`config.mk`:
```
export PLATFORM = asap7
export DESIGN_NAME = clk_div_duty
export DESIGN_NICKNAME = d
export VERILOG_FILES = /design/src/rtl/clk_div_duty.sv
export SDC_FILE = /design/constraint.sdc
export NUM_CORES = 1
export LEC_CHECK = 0
export BUFFER_PORTS_ARGS = -buffer_cell BUFx2_ASAP7_75t_R
export CAP_MARGIN = 20
export CORE_MARGIN = 1
export CORE_UTILIZATION = 60
export CORNER = BC
export DETAILED_ROUTE_END_ITERATION = 7
export PLACE_DENSITY = 0.87
export SYNTH_ARGS = -nofsm -noshare
export SYNTH_HDL_FRONTEND = slang
export SYNTH_SLANG_ARGS = --single-unit
```
`constraint.sdc`:
```
# times in ps, capacitances in fF
create_clock -name clockin -period 400 [get_ports clockin]
set_input_delay 40 -clock clockin [delete_from_list [all_inputs] [get_ports clockin]]
set_output_delay 40 -clock clockin [all_outputs]
set_load 10 [all_outputs]
```
`src/rtl/clk_div_duty.sv`:
```
// ---------------------------------------------------------------------------
// clk_div_duty -- programmable clock divider with duty-cycle control.
//
// Produces a registered divided clock whose period is N clockin cycles.
// clockout is high for the first min(H, N) cycles of every period.
// A new N/H pair is loaded into shadow registers with a one-cycle load
// strobe. The shadow pair is applied only at a period boundary, or on the
// next edge while idle, so the output never shows a runt or stretched pulse.
//
// Optional feature macro: CLK_DIV_TICK_EN
//   defined   : tick is a registered one-cycle pulse at each period start
//   undefined : tick is tied to 0 and its register is not built
//
// Handshake: load is a plain one-cycle strobe with no back-pressure.
//   A load is accepted on the edge where it is sampled high. An accepted
//   load sets pending on the next edge. A rejected load (div_value < 2)
//   pulses cfg_err for exactly one cycle and leaves shadow/pending alone.
//
// Ports:
//   clockin    in   sole clock, rising edge
//   reset      in   synchronous, active-high
//   enable     in   run request. Dropping it lets the current period finish
//   load       in   capture div_value/high_count into the shadow registers
//   div_value  in   requested divisor N (2 .. 2^WIDTH-1)
//   high_count in   requested high cycles H per period
//   clockout   out  registered divided clock
//   tick       out  registered pulse in the first cycle of each period
//   pending    out  shadow configuration waiting to be applied
//   cfg_err    out  one-cycle pulse on a rejected load
// ---------------------------------------------------------------------------
module clk_div_duty #(
  parameter int WIDTH        = 8,
  parameter int DEFAULT_DIV  = 6,
  parameter int DEFAULT_HIGH = 3
) (
  input  logic             clockin,
  input  logic             reset,
  input  logic             enable,
  input  logic             load,
  input  logic [WIDTH-1:0] div_value,
  input  logic [WIDTH-1:0] high_count,
  output logic             clockout,
  output logic             tick,
  output logic             pending,
  output logic             cfg_err
);

  typedef enum logic {
    IDLE = 1'b0,
    RUN  = 1'b1
  } state_t;

  localparam logic [WIDTH-1:0] DEF_N = WIDTH'(DEFAULT_DIV);
  localparam logic [WIDTH-1:0] DEF_H = WIDTH'(DEFAULT_HIGH);
  localparam logic [WIDTH-1:0] ZERO  = '0;
  localparam logic [WIDTH-1:0] ONE   = WIDTH'(1);
  localparam logic [WIDTH-1:0] TWO   = WIDTH'(2);

  state_t           state_q, state_d;
  logic [WIDTH-1:0] cnt_q, cnt_d;
  logic [WIDTH-1:0] n_q, n_d;
  logic [WIDTH-1:0] h_q, h_d;
  logic [WIDTH-1:0] n_sh_q, n_sh_d;
  logic [WIDTH-1:0] h_sh_q, h_sh_d;
  logic             pending_d;
  logic             clockout_d;
  logic             cfg_err_d;
  logic             load_ok;
  logic             boundary;
  logic             apply;

  always_comb begin
    state_d    = state_q;
    cnt_d      = cnt_q;
    n_d        = n_q;
    h_d        = h_q;
    n_sh_d     = n_sh_q;
    h_sh_d     = h_sh_q;
    pending_d  = pending;
    cfg_err_d  = 1'b0;
    clockout_d = 1'b0;

    load_ok  = load && (div_value >= TWO);
    // Last cycle of the current period. The next edge starts a new period.
    boundary = (state_q == RUN) && (cnt_q == n_q - ONE);
    apply    = pending && ((state_q == IDLE) || boundary);

    // The registered shadow is applied first. A load on this same edge is
    // written afterwards, so it waits for the following boundary.
    if (apply) begin
      n_d       = n_sh_q;
      h_d       = h_sh_q;
      pending_d = 1'b0;
    end

    case (state_q)
      IDLE: begin
        cnt_d = ZERO;
        if (enable) state_d = RUN;
      end
      RUN: begin
        if (boundary) begin
          cnt_d = ZERO;
          // Stopping only at a boundary means a period is never cut short.
          if (!enable) state_d = IDLE;
        end else begin
          cnt_d = cnt_q + ONE;
        end
      end
      default: begin
        state_d = IDLE;
        cnt_d   = ZERO;
      end
    endcase

    if (load_ok) begin
      n_sh_d    = div_value;
      h_sh_d    = high_count;
      pending_d = 1'b1;
    end
    if (load && !load_ok) cfg_err_d = 1'b1;

    // The comparison uses the next count and the next active H, so a newly
    // applied H takes effect in the very first cycle of the new period.
    clockout_d = (state_d == RUN) && (cnt_d < h_d);
  end

  always_ff @(posedge clockin) begin
    if (reset) begin
      state_q  <= IDLE;
      cnt_q    <= ZERO;
      n_q      <= DEF_N;
      h_q      <= DEF_H;
      n_sh_q   <= DEF_N;
      h_sh_q   <= DEF_H;
      pending  <= 1'b0;
      clockout <= 1'b0;
      cfg_err  <= 1'b0;
    end else begin
      state_q  <= state_d;
      cnt_q    <= cnt_d;
      n_q      <= n_d;
      h_q      <= h_d;
      n_sh_q   <= n_sh_d;
      h_sh_q   <= h_sh_d;
      pending  <= pending_d;
      clockout <= clockout_d;
      cfg_err  <= cfg_err_d;
    end
  end

`ifdef CLK_DIV_TICK_EN
  always_ff @(posedge clockin) begin
    if (reset) tick <= 1'b0;
    else       tick <= (state_d == RUN) && (cnt_d == ZERO);
  end
`else
  assign tick = 1'b0;
`endif

endmodule

```
`asap7_excerpts/config.mk`:
```
# From asap7/config.mk (excerpt)
# A value set with ?= is a default, which the design's own settings replace.
export DONT_USE_CELLS          = *x1p*_ASAP7* *xp*_ASAP7*
export DONT_USE_CELLS          += SDF* ICG*
export PLACE_DENSITY ?= 0.60
export MIN_ROUTING_LAYER       ?= M2
export MIN_CLK_ROUTING_LAYER   ?= M4
export MAX_ROUTING_LAYER       ?= M7
```
`asap7_excerpts/tech.lef`:
```
# From asap7/lef/asap7_tech_1x_201209.lef (excerpt)
LAYER M1
  TYPE ROUTING ;
  DIRECTION VERTICAL ;
  PITCH 0.036 ;
  WIDTH 0.018 ;
END M1
LAYER M2
  TYPE ROUTING ;
  DIRECTION HORIZONTAL ;
  WIDTH 0.018 ;
  PITCH 0.045 0.036 ;
END M2
LAYER M3
  TYPE ROUTING ;
  DIRECTION VERTICAL ;
  PITCH 0.036 ;
  WIDTH 0.018 ;
END M3
LAYER M4
  TYPE ROUTING ;
  DIRECTION HORIZONTAL ;
  PITCH 0.048 ;
  WIDTH 0.024 ;
END M4
LAYER M5
  TYPE ROUTING ;
  DIRECTION VERTICAL ;
  PITCH 0.048 ;
  WIDTH 0.024 ;
END M5
LAYER M6
  TYPE ROUTING ;
  DIRECTION HORIZONTAL ;
  PITCH 0.064 ;
  WIDTH 0.032 ;
END M6
LAYER M7
  TYPE ROUTING ;
  DIRECTION VERTICAL ;
  PITCH 0.064 ;
  WIDTH 0.032 ;
  TYPE ROUTING ;
  DIRECTION VERTICAL ;
END M7
# From asap7/lef/asap7sc7p5t_28_R_1x_220121a.lef (excerpt)
SITE asap7sc7p5t
  CLASS CORE ;
  SIZE 0.054 BY 0.270 ;
END asap7sc7p5t
```
`asap7_excerpts/setRC.tcl`:
```
# From asap7/setRC.tcl (excerpt)
# Resistance in kohm and capacitance in fF, per um of wire. Final timing uses extracted values instead.
set_layer_rc -layer M2 -resistance 4.62311E-02 -capacitance 1.84542E-01
set_layer_rc -layer M3 -resistance 3.63251E-02 -capacitance 1.53955E-01
set_layer_rc -layer M4 -resistance 2.03083E-02 -capacitance 1.89434E-01
set_layer_rc -layer M5 -resistance 1.93005E-02 -capacitance 1.71593E-01
set_layer_rc -layer M6 -resistance 1.18619E-02 -capacitance 1.76146E-01
set_layer_rc -layer M7 -resistance 1.25311E-02 -capacitance 1.47030E-01
set_wire_rc -signal -resistance 3.23151E-02 -capacitance 1.73323E-01
set_wire_rc -clock -resistance 5.13971E-02 -capacitance 1.44549E-01
```
`asap7_excerpts/cells.lib`:
```
/* Parts of the Liberty data used for synthesis and timing (excerpt, values as in the source). It
   holds, for a selection of cell families, the type with the most instances after synthesis (run
   1). Some cells of the worst setup path after synthesis (run 1) are included. Some of that path's
   arcs have their delay table, with only the index points near the path's slews and loads. Of an
   arc's conditions, only those that set its delay on the path are kept. The other tables are
   samples, cut to their first index points. All files have the units and conditions of the first.
   Other cells, attributes and tables are omitted. */
/* asap7/lib/NLDM/asap7sc7p5t_AO_RVT_FF_nldm_211120.lib.gz */
library (asap7sc7p5t_AO_RVT_FF_nldm_211120) {
  delay_model : table_lookup;
  capacitive_load_unit (1,ff);
  leakage_power_unit : "1pW";
  time_unit : "1ps";
  voltage_unit : "1V";
  nom_temperature : 0;
  nom_voltage : 0.77;
  operating_conditions (PVT_0P77V_0C) {
    process : 1;
    temperature : 0;
    voltage : 0.77;
  }
  lu_table_template (delay_template_7x7_x1) {
    variable_1 : input_net_transition;
    variable_2 : total_output_net_capacitance;
  }
  cell (AO21x1_ASAP7_75t_R) {
    area : 0.08748;
    pin (Y) {
      direction : output;
      function : "(A1 * A2) + (B)";
      max_capacitance : 46.08;
      timing () {
        related_pin : "A2";
        timing_sense : positive_unate;
        timing_type : combinational;
        cell_fall (delay_template_7x7_x1) {
          index_1 ("5, 10");
          index_2 ("0.72, 1.44, 2.88, 5.76");
          values ( \
            "13.5205, 15.6911, 19.4653, 26.3651", \
            "14.8948, 17.0571, 20.8193, 27.7271" \
          );
        }
      }
    }
    pin (A1) {
      direction : input;
      capacitance : 0.620008;
      rise_capacitance : 0.620008;
      fall_capacitance : 0.611597;
    }
    pin (A2) {
      direction : input;
      capacitance : 0.634173;
      rise_capacitance : 0.634173;
      fall_capacitance : 0.634001;
    }
    pin (B) {
      direction : input;
      capacitance : 0.634463;
      rise_capacitance : 0.626818;
      fall_capacitance : 0.634463;
    }
  }
}
/* asap7/lib/NLDM/asap7sc7p5t_INVBUF_RVT_FF_nldm_220122.lib.gz */
library (asap7sc7p5t_INVBUF_RVT_FF_nldm_211120) {
  lu_table_template (delay_template_7x7_x1) {
    variable_1 : input_net_transition;
    variable_2 : total_output_net_capacitance;
  }
  cell (BUFx6f_ASAP7_75t_R) {
    area : 0.1458;
    pin (Y) {
      direction : output;
      function : "A";
      max_capacitance : 184.32;
      timing () {
        related_pin : "A";
        timing_sense : positive_unate;
        timing_type : combinational;
        cell_rise (delay_template_7x7_x1) {
          index_1 ("10, 20");
          index_2 ("5.76, 11.52");
          values ( \
            "14.4453, 17.3573", \
            "17.0001, 19.9247" \
          );
        }
      }
    }
    pin (A) {
      direction : input;
      capacitance : 1.33316;
      rise_capacitance : 1.33316;
      fall_capacitance : 1.32962;
    }
  }
  cell (INVx1_ASAP7_75t_R) {
    area : 0.04374;
    leakage_power () {
      value : 32.6162;
    }
    pin (Y) {
      direction : output;
      function : "!A";
      max_capacitance : 46.08;
    }
    pin (A) {
      direction : input;
      capacitance : 0.683716;
      rise_capacitance : 0.683678;
      fall_capacitance : 0.683716;
    }
  }
}
/* asap7/lib/NLDM/asap7sc7p5t_OA_RVT_FF_nldm_211120.lib.gz */
library (asap7sc7p5t_OA_RVT_FF_nldm_211120) {
  lu_table_template (delay_template_7x7_x1) {
    variable_1 : input_net_transition;
    variable_2 : total_output_net_capacitance;
  }
  cell (OA221x2_ASAP7_75t_R) {
    area : 0.23328;
    pin (Y) {
      direction : output;
      function : "(A1 * B1 * C) + (A1 * B2 * C) + (A2 * B1 * C) + (A2 * B2 * C)";
      max_capacitance : 92.16;
      timing () {
        related_pin : "C";
        timing_sense : positive_unate;
        timing_type : combinational;
        when : "(A1 * !A2 * B1 * !B2)";
        cell_fall (delay_template_7x7_x1) {
          index_1 ("5, 10");
          index_2 ("1.44, 2.88, 5.76");
          values ( \
            "17.7704, 20.4028, 24.6875", \
            "19.2441, 21.8733, 26.1552" \
          );
        }
      }
    }
    pin (A1) {
      direction : input;
      capacitance : 0.961795;
      rise_capacitance : 0.961795;
      fall_capacitance : 0.953844;
    }
    pin (A2) {
      direction : input;
      capacitance : 1.02501;
      rise_capacitance : 1.02501;
      fall_capacitance : 1.00875;
    }
    pin (B1) {
      direction : input;
      capacitance : 0.942725;
      rise_capacitance : 0.942725;
      fall_capacitance : 0.935752;
    }
    pin (B2) {
      direction : input;
      capacitance : 1.00898;
      rise_capacitance : 1.00898;
      fall_capacitance : 0.994162;
    }
    pin (C) {
      direction : input;
      capacitance : 0.985599;
      rise_capacitance : 0.983979;
      fall_capacitance : 0.985599;
    }
  }
}
/* asap7/lib/NLDM/asap7sc7p5t_SIMPLE_RVT_FF_nldm_211120.lib.gz */
library (asap7sc7p5t_SIMPLE_RVT_FF_nldm_250407) {
  lu_table_template (delay_template_7x7) {
    variable_1 : input_net_transition;
    variable_2 : total_output_net_capacitance;
  }
  power_lut_template (power_template_7x7) {
    variable_1 : input_transition_time;
    variable_2 : total_output_net_capacitance;
  }
  cell (AND5x2_ASAP7_75t_R) {
    area : 0.2916;
    pin (Y) {
      direction : output;
      function : "(A * B * C * D * E)";
      max_capacitance : 368.64;
      timing () {
        related_pin : "D";
        timing_sense : positive_unate;
        timing_type : combinational;
        cell_rise (delay_template_7x7) {
          index_1 ("10, 20, 40");
          index_2 ("5.76, 11.52");
          values ( \
            "36.7205, 45.7916", \
            "38.3119, 47.3859", \
            "40.7251, 49.857" \
          );
        }
      }
    }
    pin (A) {
      direction : input;
      capacitance : 1.08663;
      rise_capacitance : 1.08328;
      fall_capacitance : 1.08663;
    }
    pin (B) {
      direction : input;
      capacitance : 1.0386;
      rise_capacitance : 1.0386;
      fall_capacitance : 1.00759;
    }
    pin (C) {
      direction : input;
      capacitance : 1.07039;
      rise_capacitance : 1.07039;
      fall_capacitance : 1.03911;
    }
    pin (D) {
      direction : input;
      capacitance : 1.03709;
      rise_capacitance : 1.03709;
      fall_capacitance : 1.00225;
    }
    pin (E) {
      direction : input;
      capacitance : 1.02537;
      rise_capacitance : 1.02537;
      fall_capacitance : 0.990492;
    }
  }
  cell (NAND2x1_ASAP7_75t_R) {
    area : 0.08748;
    cell_leakage_power : 73.0228;
    leakage_power () {
      value : 73.0228;
    }
    pin (Y) {
      direction : output;
      function : "(!A) + (!B)";
      max_capacitance : 46.08;
      internal_power () {
        related_pin : "B";
        rise_power (power_template_7x7) {
          index_1 ("5, 10");
          index_2 ("0.72, 1.44, 2.88");
          values ( \
            "0.258992, 0.283162, 0.305277", \
            "0.236216, 0.257186, 0.281577" \
          );
        }
      }
    }
    pin (A) {
      direction : input;
      capacitance : 1.07898;
      rise_capacitance : 1.07898;
      fall_capacitance : 1.04531;
    }
    pin (B) {
      direction : input;
      capacitance : 1.08055;
      rise_capacitance : 1.07894;
      fall_capacitance : 1.08055;
    }
  }
}
/* asap7/lib/NLDM/asap7sc7p5t_SEQ_RVT_FF_nldm_220123.lib */
library (asap7sc7p5t_SEQ_RVT_FF_nldm_220123) {
  lu_table_template (delay_template_7x7) {
    variable_1 : input_net_transition;
    variable_2 : total_output_net_capacitance;
  }
  power_lut_template (passive_power_template_7x1) {
    variable_1 : input_transition_time;
  }
  cell (DFFHQNx1_ASAP7_75t_R) {
    area : 0.2916;
    leakage_power () {
      value : 150.698;
    }
    pin (QN) {
      direction : output;
      function : "IQN";
      max_capacitance : 46.08;
      timing () {
        related_pin : "CLK";
        timing_sense : non_unate;
        timing_type : rising_edge;
        cell_rise (delay_template_7x7) {
          index_1 ("5, 10");
          index_2 ("2.88, 5.76, 11.52");
          values ( \
            "42.5329, 51.6495, 67.6078", \
            "44.0722, 53.2093, 69.1807" \
          );
        }
      }
    }
    pin (CLK) {
      direction : input;
      capacitance : 0.52201;
      rise_capacitance : 0.517449;
      fall_capacitance : 0.52201;
      internal_power () {
        when : "(!D * !QN)";
        fall_power (passive_power_template_7x1) {
          index_1 ("5, 10, 20");
          values ( \
            "0.729938, 0.724046, 0.718802" \
          );
        }
      }
    }
    pin (D) {
      direction : input;
      capacitance : 0.62135;
      rise_capacitance : 0.62135;
      fall_capacitance : 0.619256;
    }
    ff (IQN,IQNN) {
      clocked_on : "CLK";
      next_state : "!D";
    }
  }
}
```
---- Word level (Yosys, flattened, before mapping) ----
Index checks and enable logic that the tools add are counted.
word-level totals
  register bits ........................... 44
  latch bits .............................. 0
  RAM bits ................................ 0
  memory bits (read-only) ................. 0
  input bits .............................. 20
  memories ................................ 0
cells by class
  $add $sub $neg .......................... 2
  multipliers ............................. 0
  div/mod/pow operators ................... 0
  magnitude comparators ................... 2
  eq/ne operators ......................... 1
  shift-type cells ........................ 0
  multiplexer cells ....................... 9
  bitwise logic cells ..................... 1
  reduce and logical (&&, ||, !) cells .... 8
operator list
  kind                 count
  $mux 8               2
  $pmux 8 s2           1
  $add 8x1->8 const B  1
  $eq 8x8->1           1
  $ge 8x2->1 const B   1
  $lt 8x8->1           1
  $sub 8x1->8 const B  1
  $logic_and 1x1->1    5
  $mux 1               5
  $pmux 1 s2           1
  $reduce_bool 2->1    1
  $logic_not 1->1      1
  $logic_or 1x1->1     1
  $not 1->1            1

---- Longest topological paths before layout ----
Gate-level depths: netlist (run 1).
  depth after elaboration ................. 8
  mapped depth ............................ 11
  mapped depth without buffers ............ 9

---- Worst setup path after synthesis (run 1) ----
No wires, ideal clock.
  path kind ............................... reg-to-reg
  from .................................... reg n_q[3]
  to ...................................... reg clockout
  setup time .............................. 14.2 ps
  arrival ................................. 288.4 ps
  data required time ...................... 385.8 ps
  setup slack ............................. 97.4 ps
  stages on the path, launching flop included .. 12
  path buffers ............................ 2
  clock period less this slack ............ 302.6 ps
  path through ............................ DFFHQNx1 AND5x2 BUFx6f AOI211x1 OR4x1 OR5x2 AND2x4 BUFx6f AO21x1 OA22x2 OA221x2 AOI211x1
between the ends
  longest elaborated chain between the ends .. 8
  elaborated cells on any way between the ends .. 12
  those cells by class .................... add/sub (1); order compare (1); eq/ne (1); mux (5); reduce/logical (4)
RTL lines
  what                                                                line  source
  start, declared                                                     61    logic [WIDTH-1:0] n_q, n_d;
  start signal, assigned                                              142   n_q <= n_d;
  $sub 8x1->8 (*)                                                     85    boundary = (state_q == RUN) && (cnt_q == n_q - ONE);
  $eq 8x8->1 (*)                                                      85
  $logic_and 1x1->1 (*)                                               85
  parallel branches: the longest is 4 deep, another holds $lt 8x8->1  -
  $logic_and 1x1->1 (*)                                               125   clockout_d = (state_d == RUN) && (cnt_d < h_d);
  end signal, assigned                                                147   clockout <= clockout_d;
  end, declared                                                       42    output logic clockout,
Mark *: on every way between the ends.
A chain may end at the register's enable or synchronous reset.

---- Worst setup path after layout (run 1) ----
Same ends and word-level chain as after synthesis.

---- The excerpt's cells in the synthesized netlist (run 1) ----
cells by type
  library cell      count  area (µm²)
  DFFHQNx1          44     12.830
  NAND2x1           27     2.362
  INVx1             25     1.094
  AO21x1            18     1.575
  BUFx6f            6      0.875
  AND5x2            3      0.875
  OA221x2           1      0.233
  other types (40)  166    19.523
  all cells         290    39.366

---- Cell delays on the worst setup path before layout (run 1) ----
No wires, ideal clock.
launch
  path kind ............................... reg-to-reg
  launch clock arrival .................... 0.0 ps
arc by arc
  library cell  arc        edges         slew at the input (ps)  load (fF)  cell delay (ps)
  DFFHQNx1      CLK -> QN  rise -> rise  0.0                     4.74       46.9
  AND5x2        D -> Y     rise -> rise  36.3                    1.96       34.3
  BUFx6f        A -> Y     rise -> rise  14.2                    9.19       17.2
  AOI211x1      A2 -> Y    rise -> fall  12.7                    0.63       13.3
  OR4x1         D -> Y     fall -> fall  16.5                    0.56       26.6
  OR5x2         E -> Y     fall -> fall  9.1                     4.97       47.2
  AND2x4        A -> Y     fall -> fall  23.5                    4.97       21.8
  BUFx6f        A -> Y     fall -> fall  10.7                    7.72       16.1
  AO21x1        A2 -> Y    fall -> fall  10.0                    1.67       17.6
  OA22x2        B1 -> Y    fall -> fall  11.9                    0.99       19.7
  OA221x2       C -> Y     fall -> fall  7.6                     0.92       17.6
  AOI211x1      A1 -> Y    fall -> rise  8.7                     0.62       10.0
at the end point
  arrival ................................. 288.4 ps
  data required time ...................... 385.8 ps
  setup slack ............................. 97.4 ps

==> impl_metrics.prom, run 1 <==
# TYPE chip_impl_metric gauge
chip_impl_metric{name="final_clock_period_utilization_by_the_worst_path",unit="%"} 83.7
chip_impl_metric{name="diodes",unit=""} 0
chip_impl_metric{name="vias_in_the_first_global_route",unit=""} 2521
chip_impl_metric{name="grt_first_pass_wirelength",unit="mm"} 1.16
chip_impl_metric{name="grt_max_degree",unit=""} 31
chip_impl_metric{name="power_leakage",unit="uW"} 0.0251
chip_impl_metric{name="worst_pin_slew",unit="ps"} 163
chip_impl_metric{name="drt_first_pass_iters",unit=""} 4
chip_impl_metric{name="ys_ff_latch",unit=""} 44
chip_impl_metric{name="hold_viol",unit=""} 0
chip_impl_metric{name="drv.max_cap_violation_count",unit=""} 0
chip_impl_metric{name="post_cts_resize_count",unit=""} 0
chip_impl_metric{name="utilization",unit="%"} 65.7
chip_impl_metric{name="ant_nets",unit=""} 0
chip_impl_metric{name="die_width",unit="um"} 10.1
chip_impl_metric{name="floorplan.initialDensity",unit="%"} 62.5
chip_impl_metric{name="rows",unit=""} 29
chip_impl_metric{name="finClkSkew",unit="ps"} 4.41
chip_impl_info{name="tritoncts",value="built"} 1
chip_impl_metric{name="global_route.usage.m3",unit="%"} 17.5
chip_impl_metric{name="post_cts.repair.setup_buffers",unit=""} 0
chip_impl_metric{name="via_per_inst",unit=""} 7.74
chip_impl_metric{name="later_pin_clock_latency_in_the_skew_report",unit="ps"} 41
chip_impl_metric{name="synthCells",unit=""} 290
chip_impl_metric{name="die_height",unit="um"} 10.1
chip_impl_metric{name="grt_use_total",unit="%"} 8.80
chip_impl_metric{name="grt-ovfl-total",unit=""} 0
chip_impl_metric{name="synth_warn",unit=""} 1
chip_impl_metric{name="postRouteWirelength",unit="um"} 697
chip_impl_metric{name="period_minus_slack",unit="ps"} 335
chip_impl_metric{name="groute.layer.m4.usage",unit="%"} 3.28
chip_impl_info{name="worstHoldPathType",value="in -> reg"} 1
chip_impl_metric{name="finalSetupViolCount",unit=""} 0
chip_impl_metric{name="yosys.cell_types.count",unit=""} 47
chip_impl_metric{name="power_per_cell_area",unit="mW/mm^2"} 8020
chip_impl_info{name="synth_commonest_cells",value="DFFHQNx1_ASAP7_75t_R, NAND2x1_ASAP7_75t_R, INVx1_ASAP7_75t_R"} 1
chip_impl_metric{name="total_i_o_pin_count",unit=""} 24
chip_impl_info{name="worstSetupStartpointType",value="flop"} 1
chip_impl_metric{name="detailedRoute.firstIterationViolations",unit=""} 100
chip_impl_metric{name="dp_hpwl",unit="um"} 515
chip_impl_metric{name="num_vias",unit=""} 2780
chip_impl_info{name="yosys.cell_count.top_type",value="DFFHQNx1_ASAP7_75t_R"} 1
chip_impl_metric{name="htree_num_levels",unit=""} 2
chip_impl_metric{name="finish.net_count",unit=""} 321
chip_impl_metric{name="synth.cell_area",unit="um^2"} 39.4
chip_impl_metric{name="cp.required",unit="ps"} 428
chip_impl_info{name="cts.root.buffer_cell",value="BUFx2_ASAP7_75t_R"} 1
chip_impl_metric{name="port-buffer-count",unit=""} 22
chip_impl_info{name="post_synthesis_cell_type_with_the_largest_combined_area",value="DFFHQNx1_ASAP7_75t_R"} 1
chip_impl_info{name="criticalPathCategory",value="reg -> reg"} 1
chip_impl_metric{name="asyncSetResetFlopFracSynth",unit="%"} 0
chip_impl_metric{name="route.detailed.wl_per_inst",unit="um"} 1.94
chip_impl_metric{name="cts.hold.buffers_added",unit=""} 0
chip_impl_metric{name="fill_cells",unit=""} 317
chip_impl_metric{name="synthesis.nets",unit=""} 310
chip_impl_info{name="crit_path_end_kind",value="flop"} 1
chip_impl_metric{name="slew_headroom",unit="%"} 48.9
chip_impl_info{name="ys_dominant_reg_cell",value="DFFHQNx1_ASAP7_75t_R"} 1
chip_impl_info{name="ys_top_cells_by_area",value="DFFHQNx1_ASAP7_75t_R, NAND2x1_ASAP7_75t_R, OA211x2_ASAP7_75t_R"} 1
chip_impl_metric{name="cts.clk_slew.worst_paths",unit="ps"} 31
chip_impl_metric{name="syn_avg_cell_area",unit="um^2"} 0.136
chip_impl_metric{name="crit_arrival",unit="ps"} 363
chip_impl_metric{name="standard_cell_core_area",unit="um^2"} 63.0
chip_impl_metric{name="detail_route.drc_violations",unit=""} 0
chip_impl_metric{name="timing.final.max_slew_violations",unit=""} 0
chip_impl_metric{name="irDropWorstVdd",unit="mV"} 1.90
chip_impl_metric{name="synthToLayoutAreaGrowth",unit="%"} 5.07
chip_impl_metric{name="drive_above_1_share",unit="%"} 37.5
chip_impl_metric{name="r2r_setup_slack",unit="ps"} 65
chip_impl_metric{name="register_area",unit="um^2"} 12.8
chip_impl_metric{name="seq_area_frac_synth",unit="%"} 32.6
chip_impl_metric{name="area_enclosed_by_the_die_boundary",unit="um^2"} 102
chip_impl_metric{name="cts_made_buffers",unit=""} 5
chip_impl_info{name="outcome",value="completed"} 1
chip_impl_info{name="rsz0062_at_grt",value="false"} 1
chip_impl_metric{name="maximum_buffer_depth_of_the_clock_tree",unit=""} 2
chip_impl_metric{name="crit_fanout",unit=""} 16
chip_impl_metric{name="globalRoutem2Util",unit="%"} 19.9
chip_impl_metric{name="routabilityCongestion",unit=""} 0.580
chip_impl_metric{name="timing.fmax",unit="MHz"} 2990
chip_impl_metric{name="synth_top_area_share",unit="%"} 32.6
chip_impl_metric{name="cts.sink_count",unit=""} 44
chip_impl_metric{name="setup_tns",unit="ps"} 0
chip_impl_metric{name="multi_input_comb_area",unit="um^2"} 23.5
chip_impl_info{name="globalRoute.busiestLayer",value="M2"} 1
[area by class of cell]
class / instances / share of cell area (%)
Clock inverter: 2 / 0.352
Clock buffer: 5 / 0.881
Timing Repair Buffer: 22 / 3.88
Sequential cell: 44 / 31.0
Multi-Input combinational cell: 201 / 56.9
Inverter: 26 / 2.78
Tap cell: 58 / 4.09
Tie cell: 1 / 0.106
[registers in the layout, summed over array words and instances (netlist names)]
signal / cells
cfg_err: 1
clockout: 1
cnt_q: 8
h_q: 8
h_sh_q: 8
n_q: 8
n_sh_q: 8
pending: 1
state_q: 1
[kinds of logic after synthesis]
group                  synth area share [%]
AND/OR/NAND/NOR                        27.2
AO/OA/AOI/OAI                          27.3
flip-flops                             32.6
buffers and inverters                  7.52
XOR/XNOR                               5.30
other                                 0.111
[power breakdown]
part | internal, uW | switching (uW)
registers | 175 | 9.13
clock network | 20.0 | 55.1
logic | 35.8 | 36.4
total | 231 | 101
[worst max-delay path, stage by stage (launching register included)]
cell and delay, ps:
DFFHQNx1_ASAP7_75t_R 56, AND5x2_ASAP7_75t_R 48, AOI211x1_ASAP7_75t_R 21, OR4x1_ASAP7_75t_R 29, OR5x2_ASAP7_75t_R 49, AND2x4_ASAP7_75t_R 27
AO21x2_ASAP7_75t_R 29, OR3x1_ASAP7_75t_R 24, OA221x2_ASAP7_75t_R 23, AOI211x1_ASAP7_75t_R 10
[per-stage QoR]
stage	setup slack, ps	power [uW]	area (um^2)	hold slack, ps	cells
after floorplan	97.4	254	39.4	39.5	290
after global placement	80.2	261	40.9	42.5	352
after detailed placement	76.2	262	40.9	42.0	352
after CTS	70.3	331	41.4	14.8	359
after global routing	60.8	339	41.4	13.5	359
final	65.4	332	41.4	14.9	359
[placed cells by master, fill, tap and decap left out, types with 3 or more instances in the layout]
master                synthesis  layout
INVx1_ASAP7_75t_R            25      25
OA21x2_ASAP7_75t_R           13      13
AND4x1_ASAP7_75t_R            5       5
AOI211x1_ASAP7_75t_R          7       7
NAND2x1_ASAP7_75t_R          27      27
AOI21x1_ASAP7_75t_R           3       3
OA211x2_ASAP7_75t_R          20      20
OR2x2_ASAP7_75t_R             5       5
DFFHQNx1_ASAP7_75t_R         44      44
XOR2x2_ASAP7_75t_R            3       3
AO21x1_ASAP7_75t_R           18      18
AO31x2_ASAP7_75t_R            3       3
OAI21x1_ASAP7_75t_R           3       3
AND3x1_ASAP7_75t_R           13      13
NOR3x1_ASAP7_75t_R            4       4
OR4x1_ASAP7_75t_R             3       3
AND2x2_ASAP7_75t_R           11      11
NOR2x1_ASAP7_75t_R            5       5
NAND3x1_ASAP7_75t_R           3       3
AND5x2_ASAP7_75t_R            3       3
XNOR2x2_ASAP7_75t_R          10      10
OR3x1_ASAP7_75t_R            15      15
AO221x1_ASAP7_75t_R           5       5
BUFx2_ASAP7_75t_R             9      27
AO211x2_ASAP7_75t_R           3       3
[routing by layer]
layer | vias up | wire length [um]
M7 | - | 0
M6 | 0 | 0
M5 | 0 | 15
M4 | 21 | 80
M3 | 185 | 338
M2 | 1513 | 262
M1 | 1061 | -
[path summary, 6_finish.rpt]
kind | startpoint | to | cells past startpoint
worst max-delay path | n_q[3]$_SDFFE_PP0P_ | clockout$_SDFF_PP0_ | 9
worst min-delay path | div_value[2] | n_sh_q[2]$_SDFFE_PP1P_ | 2
worst max register to register | n_q[3]$_SDFFE_PP0P_ | clockout$_SDFF_PP0_ | 9
worst min register to register | h_q[2]$_SDFF_PP0_ | h_q[2]$_SDFF_PP0_ | 1
No activity file was read; power rests on OpenSTA's default activity.
==> inputs of run 2 (changes only) <==
--- a/config.mk
+++ b/config.mk
@@ -5,13 +5,14 @@
 export SDC_FILE = /design/constraint.sdc
 export NUM_CORES = 1
 export LEC_CHECK = 0
+export ABC_AREA = 1
 export BUFFER_PORTS_ARGS = -buffer_cell BUFx2_ASAP7_75t_R
 export CAP_MARGIN = 20
 export CORE_MARGIN = 1
 export CORE_UTILIZATION = 60
 export CORNER = BC
 export DETAILED_ROUTE_END_ITERATION = 7
-export PLACE_DENSITY = 0.87
+export PLACE_DENSITY = 0.86
 export SYNTH_ARGS = -nofsm -noshare
 export SYNTH_HDL_FRONTEND = slang
 export SYNTH_SLANG_ARGS = --single-unit
==> constraint.sdc (replaced) <==
# times in ps, capacitances in fF
create_clock -name clockin -period 320 [get_ports clockin]
set_input_delay 32 -clock clockin [delete_from_list [all_inputs] [get_ports clockin]]
set_output_delay 32 -clock clockin [all_outputs]
set_load 10 [all_outputs]
==> run 2 against run 1 <==
Net effect:
- non-clock buffer count grew 15
- power grew 47%
- cell count grew 19%
- via count shrank 5.9%
- sequential power grew 26%
- sequential share of layout area shrank 2.5 points
- highest routed layer unchanged
==> impl_metrics.prom, run 2 <==
# TYPE chip_impl_metric gauge
chip_impl_metric{name="cts.clk_slew.worst_paths",unit="ps"} 34
chip_impl_metric{name="grt-ovfl-total",unit=""} 0
chip_impl_metric{name="synthToLayoutAreaGrowth",unit="%"} 10.5
chip_impl_metric{name="cts_made_buffers",unit=""} 5
chip_impl_metric{name="synth_warn",unit=""} 1
chip_impl_metric{name="crit_fanout",unit=""} 14
chip_impl_metric{name="drive_above_1_share",unit="%"} 29.5
chip_impl_metric{name="detailedRoute.firstIterationViolations",unit=""} 44
chip_impl_metric{name="vias_in_the_first_global_route",unit=""} 2583
chip_impl_metric{name="cts.sink_count",unit=""} 44
chip_impl_metric{name="seq_area_frac_synth",unit="%"} 31.4
chip_impl_metric{name="cp.required",unit="ps"} 352
chip_impl_metric{name="die_width",unit="um"} 10.3
chip_impl_metric{name="later_pin_clock_latency_in_the_skew_report",unit="ps"} 42
chip_impl_metric{name="port-buffer-count",unit=""} 22
chip_impl_info{name="mostFrequentLayoutCell",value="INVx1_ASAP7_75t_R"} 1
chip_impl_metric{name="ant_nets",unit=""} 0
chip_impl_info{name="synth_commonest_cells",value="INVx1_ASAP7_75t_R, DFFHQNx1_ASAP7_75t_R, NOR2x1_ASAP7_75t_R"} 1
chip_impl_metric{name="drt_first_pass_iters",unit=""} 3
chip_impl_info{name="worstSetupStartpointType",value="flop"} 1
chip_impl_metric{name="grt_max_degree",unit=""} 20
chip_impl_metric{name="slew_headroom",unit="%"} 70.5
chip_impl_metric{name="die_height",unit="um"} 10.3
chip_impl_info{name="criticalPathCategory",value="reg -> reg"} 1
chip_impl_metric{name="detail_route.drc_violations",unit=""} 0
chip_impl_metric{name="finish.net_count",unit=""} 385
chip_impl_metric{name="synth_top_area_share",unit="%"} 31.4
chip_impl_metric{name="crit_arrival",unit="ps"} 343
chip_impl_metric{name="fill_cells",unit=""} 364
chip_impl_metric{name="routabilityCongestion",unit=""} 0.563
chip_impl_metric{name="maximum_buffer_depth_of_the_clock_tree",unit=""} 2
chip_impl_metric{name="area_enclosed_by_the_die_boundary",unit="um^2"} 105
chip_impl_metric{name="synth.cell_area",unit="um^2"} 40.9
chip_impl_info{name="yosys.cell_count.top_type",value="INVx1_ASAP7_75t_R"} 1
chip_impl_metric{name="post_cts.repair.setup_buffers",unit=""} 0
chip_impl_metric{name="via_per_inst",unit=""} 6.14
chip_impl_metric{name="hold_viol",unit=""} 0
chip_impl_info{name="worstHoldPathType",value="in -> reg"} 1
chip_impl_metric{name="standard_cell_core_area",unit="um^2"} 66.5
chip_impl_metric{name="power_per_cell_area",unit="mW/mm^2"} 10800
chip_impl_info{name="cts.root.buffer_cell",value="BUFx2_ASAP7_75t_R"} 1
chip_impl_info{name="rsz0062_at_grt",value="false"} 1
chip_impl_metric{name="synthCells",unit=""} 335
chip_impl_metric{name="setup_tns",unit="ps"} 0
chip_impl_info{name="tritoncts",value="built"} 1
chip_impl_metric{name="synthesis.nets",unit=""} 355
chip_impl_metric{name="finalSetupViolCount",unit=""} 0
chip_impl_metric{name="final_clock_period_utilization_by_the_worst_path",unit="%"} 97.1
chip_impl_metric{name="total_i_o_pin_count",unit=""} 24
chip_impl_metric{name="finClkSkew",unit="ps"} 4.71
chip_impl_metric{name="grt_use_total",unit="%"} 8.04
chip_impl_metric{name="utilization",unit="%"} 67.9
chip_impl_info{name="post_synthesis_cell_type_with_the_largest_combined_area",value="DFFHQNx1_ASAP7_75t_R"} 1
chip_impl_metric{name="ys_ff_latch",unit=""} 44
chip_impl_info{name="crit_path_end_kind",value="flop"} 1
chip_impl_metric{name="power_leakage",unit="uW"} 0.0274
chip_impl_metric{name="irDropWorstVdd",unit="mV"} 3.53
chip_impl_metric{name="yosys.cell_types.count",unit=""} 29
chip_impl_metric{name="worst_pin_slew",unit="ps"} 94.5
chip_impl_info{name="ys_top_cells_by_area",value="DFFHQNx1_ASAP7_75t_R, NOR2x1_ASAP7_75t_R, OAI21x1_ASAP7_75t_R"} 1
chip_impl_metric{name="floorplan.initialDensity",unit="%"} 61.5
chip_impl_metric{name="syn_avg_cell_area",unit="um^2"} 0.122
chip_impl_metric{name="timing.final.max_slew_violations",unit=""} 0
chip_impl_metric{name="timing.fmax",unit="MHz"} 3220
chip_impl_info{name="outcome",value="completed"} 1
chip_impl_metric{name="diodes",unit=""} 0
chip_impl_metric{name="htree_num_levels",unit=""} 2
chip_impl_info{name="ys_dominant_reg_cell",value="DFFHQNx1_ASAP7_75t_R"} 1
chip_impl_metric{name="asyncSetResetFlopFracSynth",unit="%"} 0
chip_impl_metric{name="grt_first_pass_wirelength",unit="mm"} 1.07
chip_impl_metric{name="rows",unit=""} 30
chip_impl_metric{name="route.detailed.wl_per_inst",unit="um"} 1.48
chip_impl_metric{name="period_minus_slack",unit="ps"} 311
chip_impl_metric{name="postRouteWirelength",unit="um"} 630
chip_impl_metric{name="drv.max_cap_violation_count",unit=""} 0
chip_impl_metric{name="num_vias",unit=""} 2615
chip_impl_metric{name="dp_hpwl",unit="um"} 501
chip_impl_info{name="most_frequent_cells_in_the_layout",value="INVx1_ASAP7_75t_R, NOR2x1_ASAP7_75t_R, DFFHQNx1_ASAP7_75t_R"} 1
## run 2: changes by cell type after synthesis, sizes merged, moves of 6 or more
cell    before  now
OA21        13   30
AND3        13    5
XNOR2       10    3
AOI21        3   22
OAI21        3   27
NOR2         5   47
AOI211       7    1
AND4         7    0
OA211       20    1
NAND2       28   41
INV         26   49
OR3         17    2
AO221        6    0
## run 2: power by group
| group | switching [uW] | total [uW] | internal, uW |
|---|---|---|---|
| Sequential | 12.5 | 232 | 220 |
| Clock | 75.4 | 144 | 68.2 |
| Combinational | 66.1 | 113 | 46.9 |
| Total | 154 | 489 | 335 |
## run 2: final timing paths
check                                       startpoint                     end  slack [ps]  cells after the start
worst max-delay path               n_q[1]$_SDFFE_PP1P_     clockout$_SDFF_PP0_           9                     15
worst min-delay path                      div_value[6]  n_sh_q[6]$_SDFFE_PP0P_           2                      2
worst max register to register     n_q[1]$_SDFFE_PP1P_     clockout$_SDFF_PP0_           9                     15
worst min register to register  n_sh_q[2]$_SDFFE_PP1P_  n_sh_q[2]$_SDFFE_PP1P_          41                      1
## run 2: area by class of cell
| cell class | instances | area [um^2] | share of cell area [%] |
|---|---|---|---|
| multi-input cells | 227 | 24.5 | 54.3 |
| flip-flops and latches | 44 | 12.9 | 28.5 |
| repair buffers | 37 | 2.80 | 6.20 |
| inverters | 49 | 2.17 | 4.81 |
| well taps | 60 | 1.75 | 3.87 |
| clock buffers | 6 | 0.802 | 1.78 |
| clock inverters | 2 | 0.190 | 0.420 |
| tie cells | 1 | 0.0437 | 0.0969 |
## run 2: kinds of logic after synthesis
kind of cell              after synthesis  share of synthesized area [%]
AOI/OAI and AO/OA                      97                           25.7
xor gates and xnor gates               11                           4.42
buffers and inverters                  63                           8.46
DFF                                    44                           31.4
other                                   1                          0.107
and+or+nand+nor                       119                           29.9
## run 2: timing repair
action | 4_1_cts | 5_1_grt
hold buffers | 0 | 8
hold endpoints to repair | 0 | 8
resized for setup | 0 | 2
setup endpoints to repair | 0 | 1
## run 2: per-stage QoR
step / total power, uW / setup WS (ps) / cells / instance area, um^2 / hold slack [ps]
after floorplan: 338 / 23.7 / 335 / 40.9 / 34.6
after global placement: 349 / 19.5 / 410 / 43.6 / 38.4
after detailed placement: 351 / 12.5 / 410 / 43.6 / 38.9
after CTS: 488 / 7.72 / 418 / 44.5 / 0.560
after global routing: 503 / 0.588 / 426 / 45.2 / 0.712
final: 489 / 9.31 / 426 / 45.2 / 2.40
## run 2: metal layers
metal,track usage (%),share of wire [%],routed length [um]
M2,16.9,39,243
M3,17.4,52,329
M4,1.95,5.7,36
M5,2.53,3.3,21
M6,0,0,0
M7,0,0,0
## run 2: worst max-delay path, cell delays in order, from the launching register on
cell                  delay [ps]
DFFHQNx2_ASAP7_75t_R          58
NAND3x2_ASAP7_75t_R           30
NOR2x2_ASAP7_75t_R            23
INVx2_ASAP7_75t_R             11
NAND2x2_ASAP7_75t_R           10
NAND2x1_ASAP7_75t_R           10
NAND2x1_ASAP7_75t_R            9
NOR2x1_ASAP7_75t_R             9
AOI21x1_ASAP7_75t_R           12
BUFx3_ASAP7_75t_R             30
NAND3x1_ASAP7_75t_R           30
INVx1_ASAP7_75t_R             17
AND2x2_ASAP7_75t_R            19
AOI21x1_ASAP7_75t_R           10
OAI21x1_ASAP7_75t_R           10
AOI21x1_ASAP7_75t_R            8
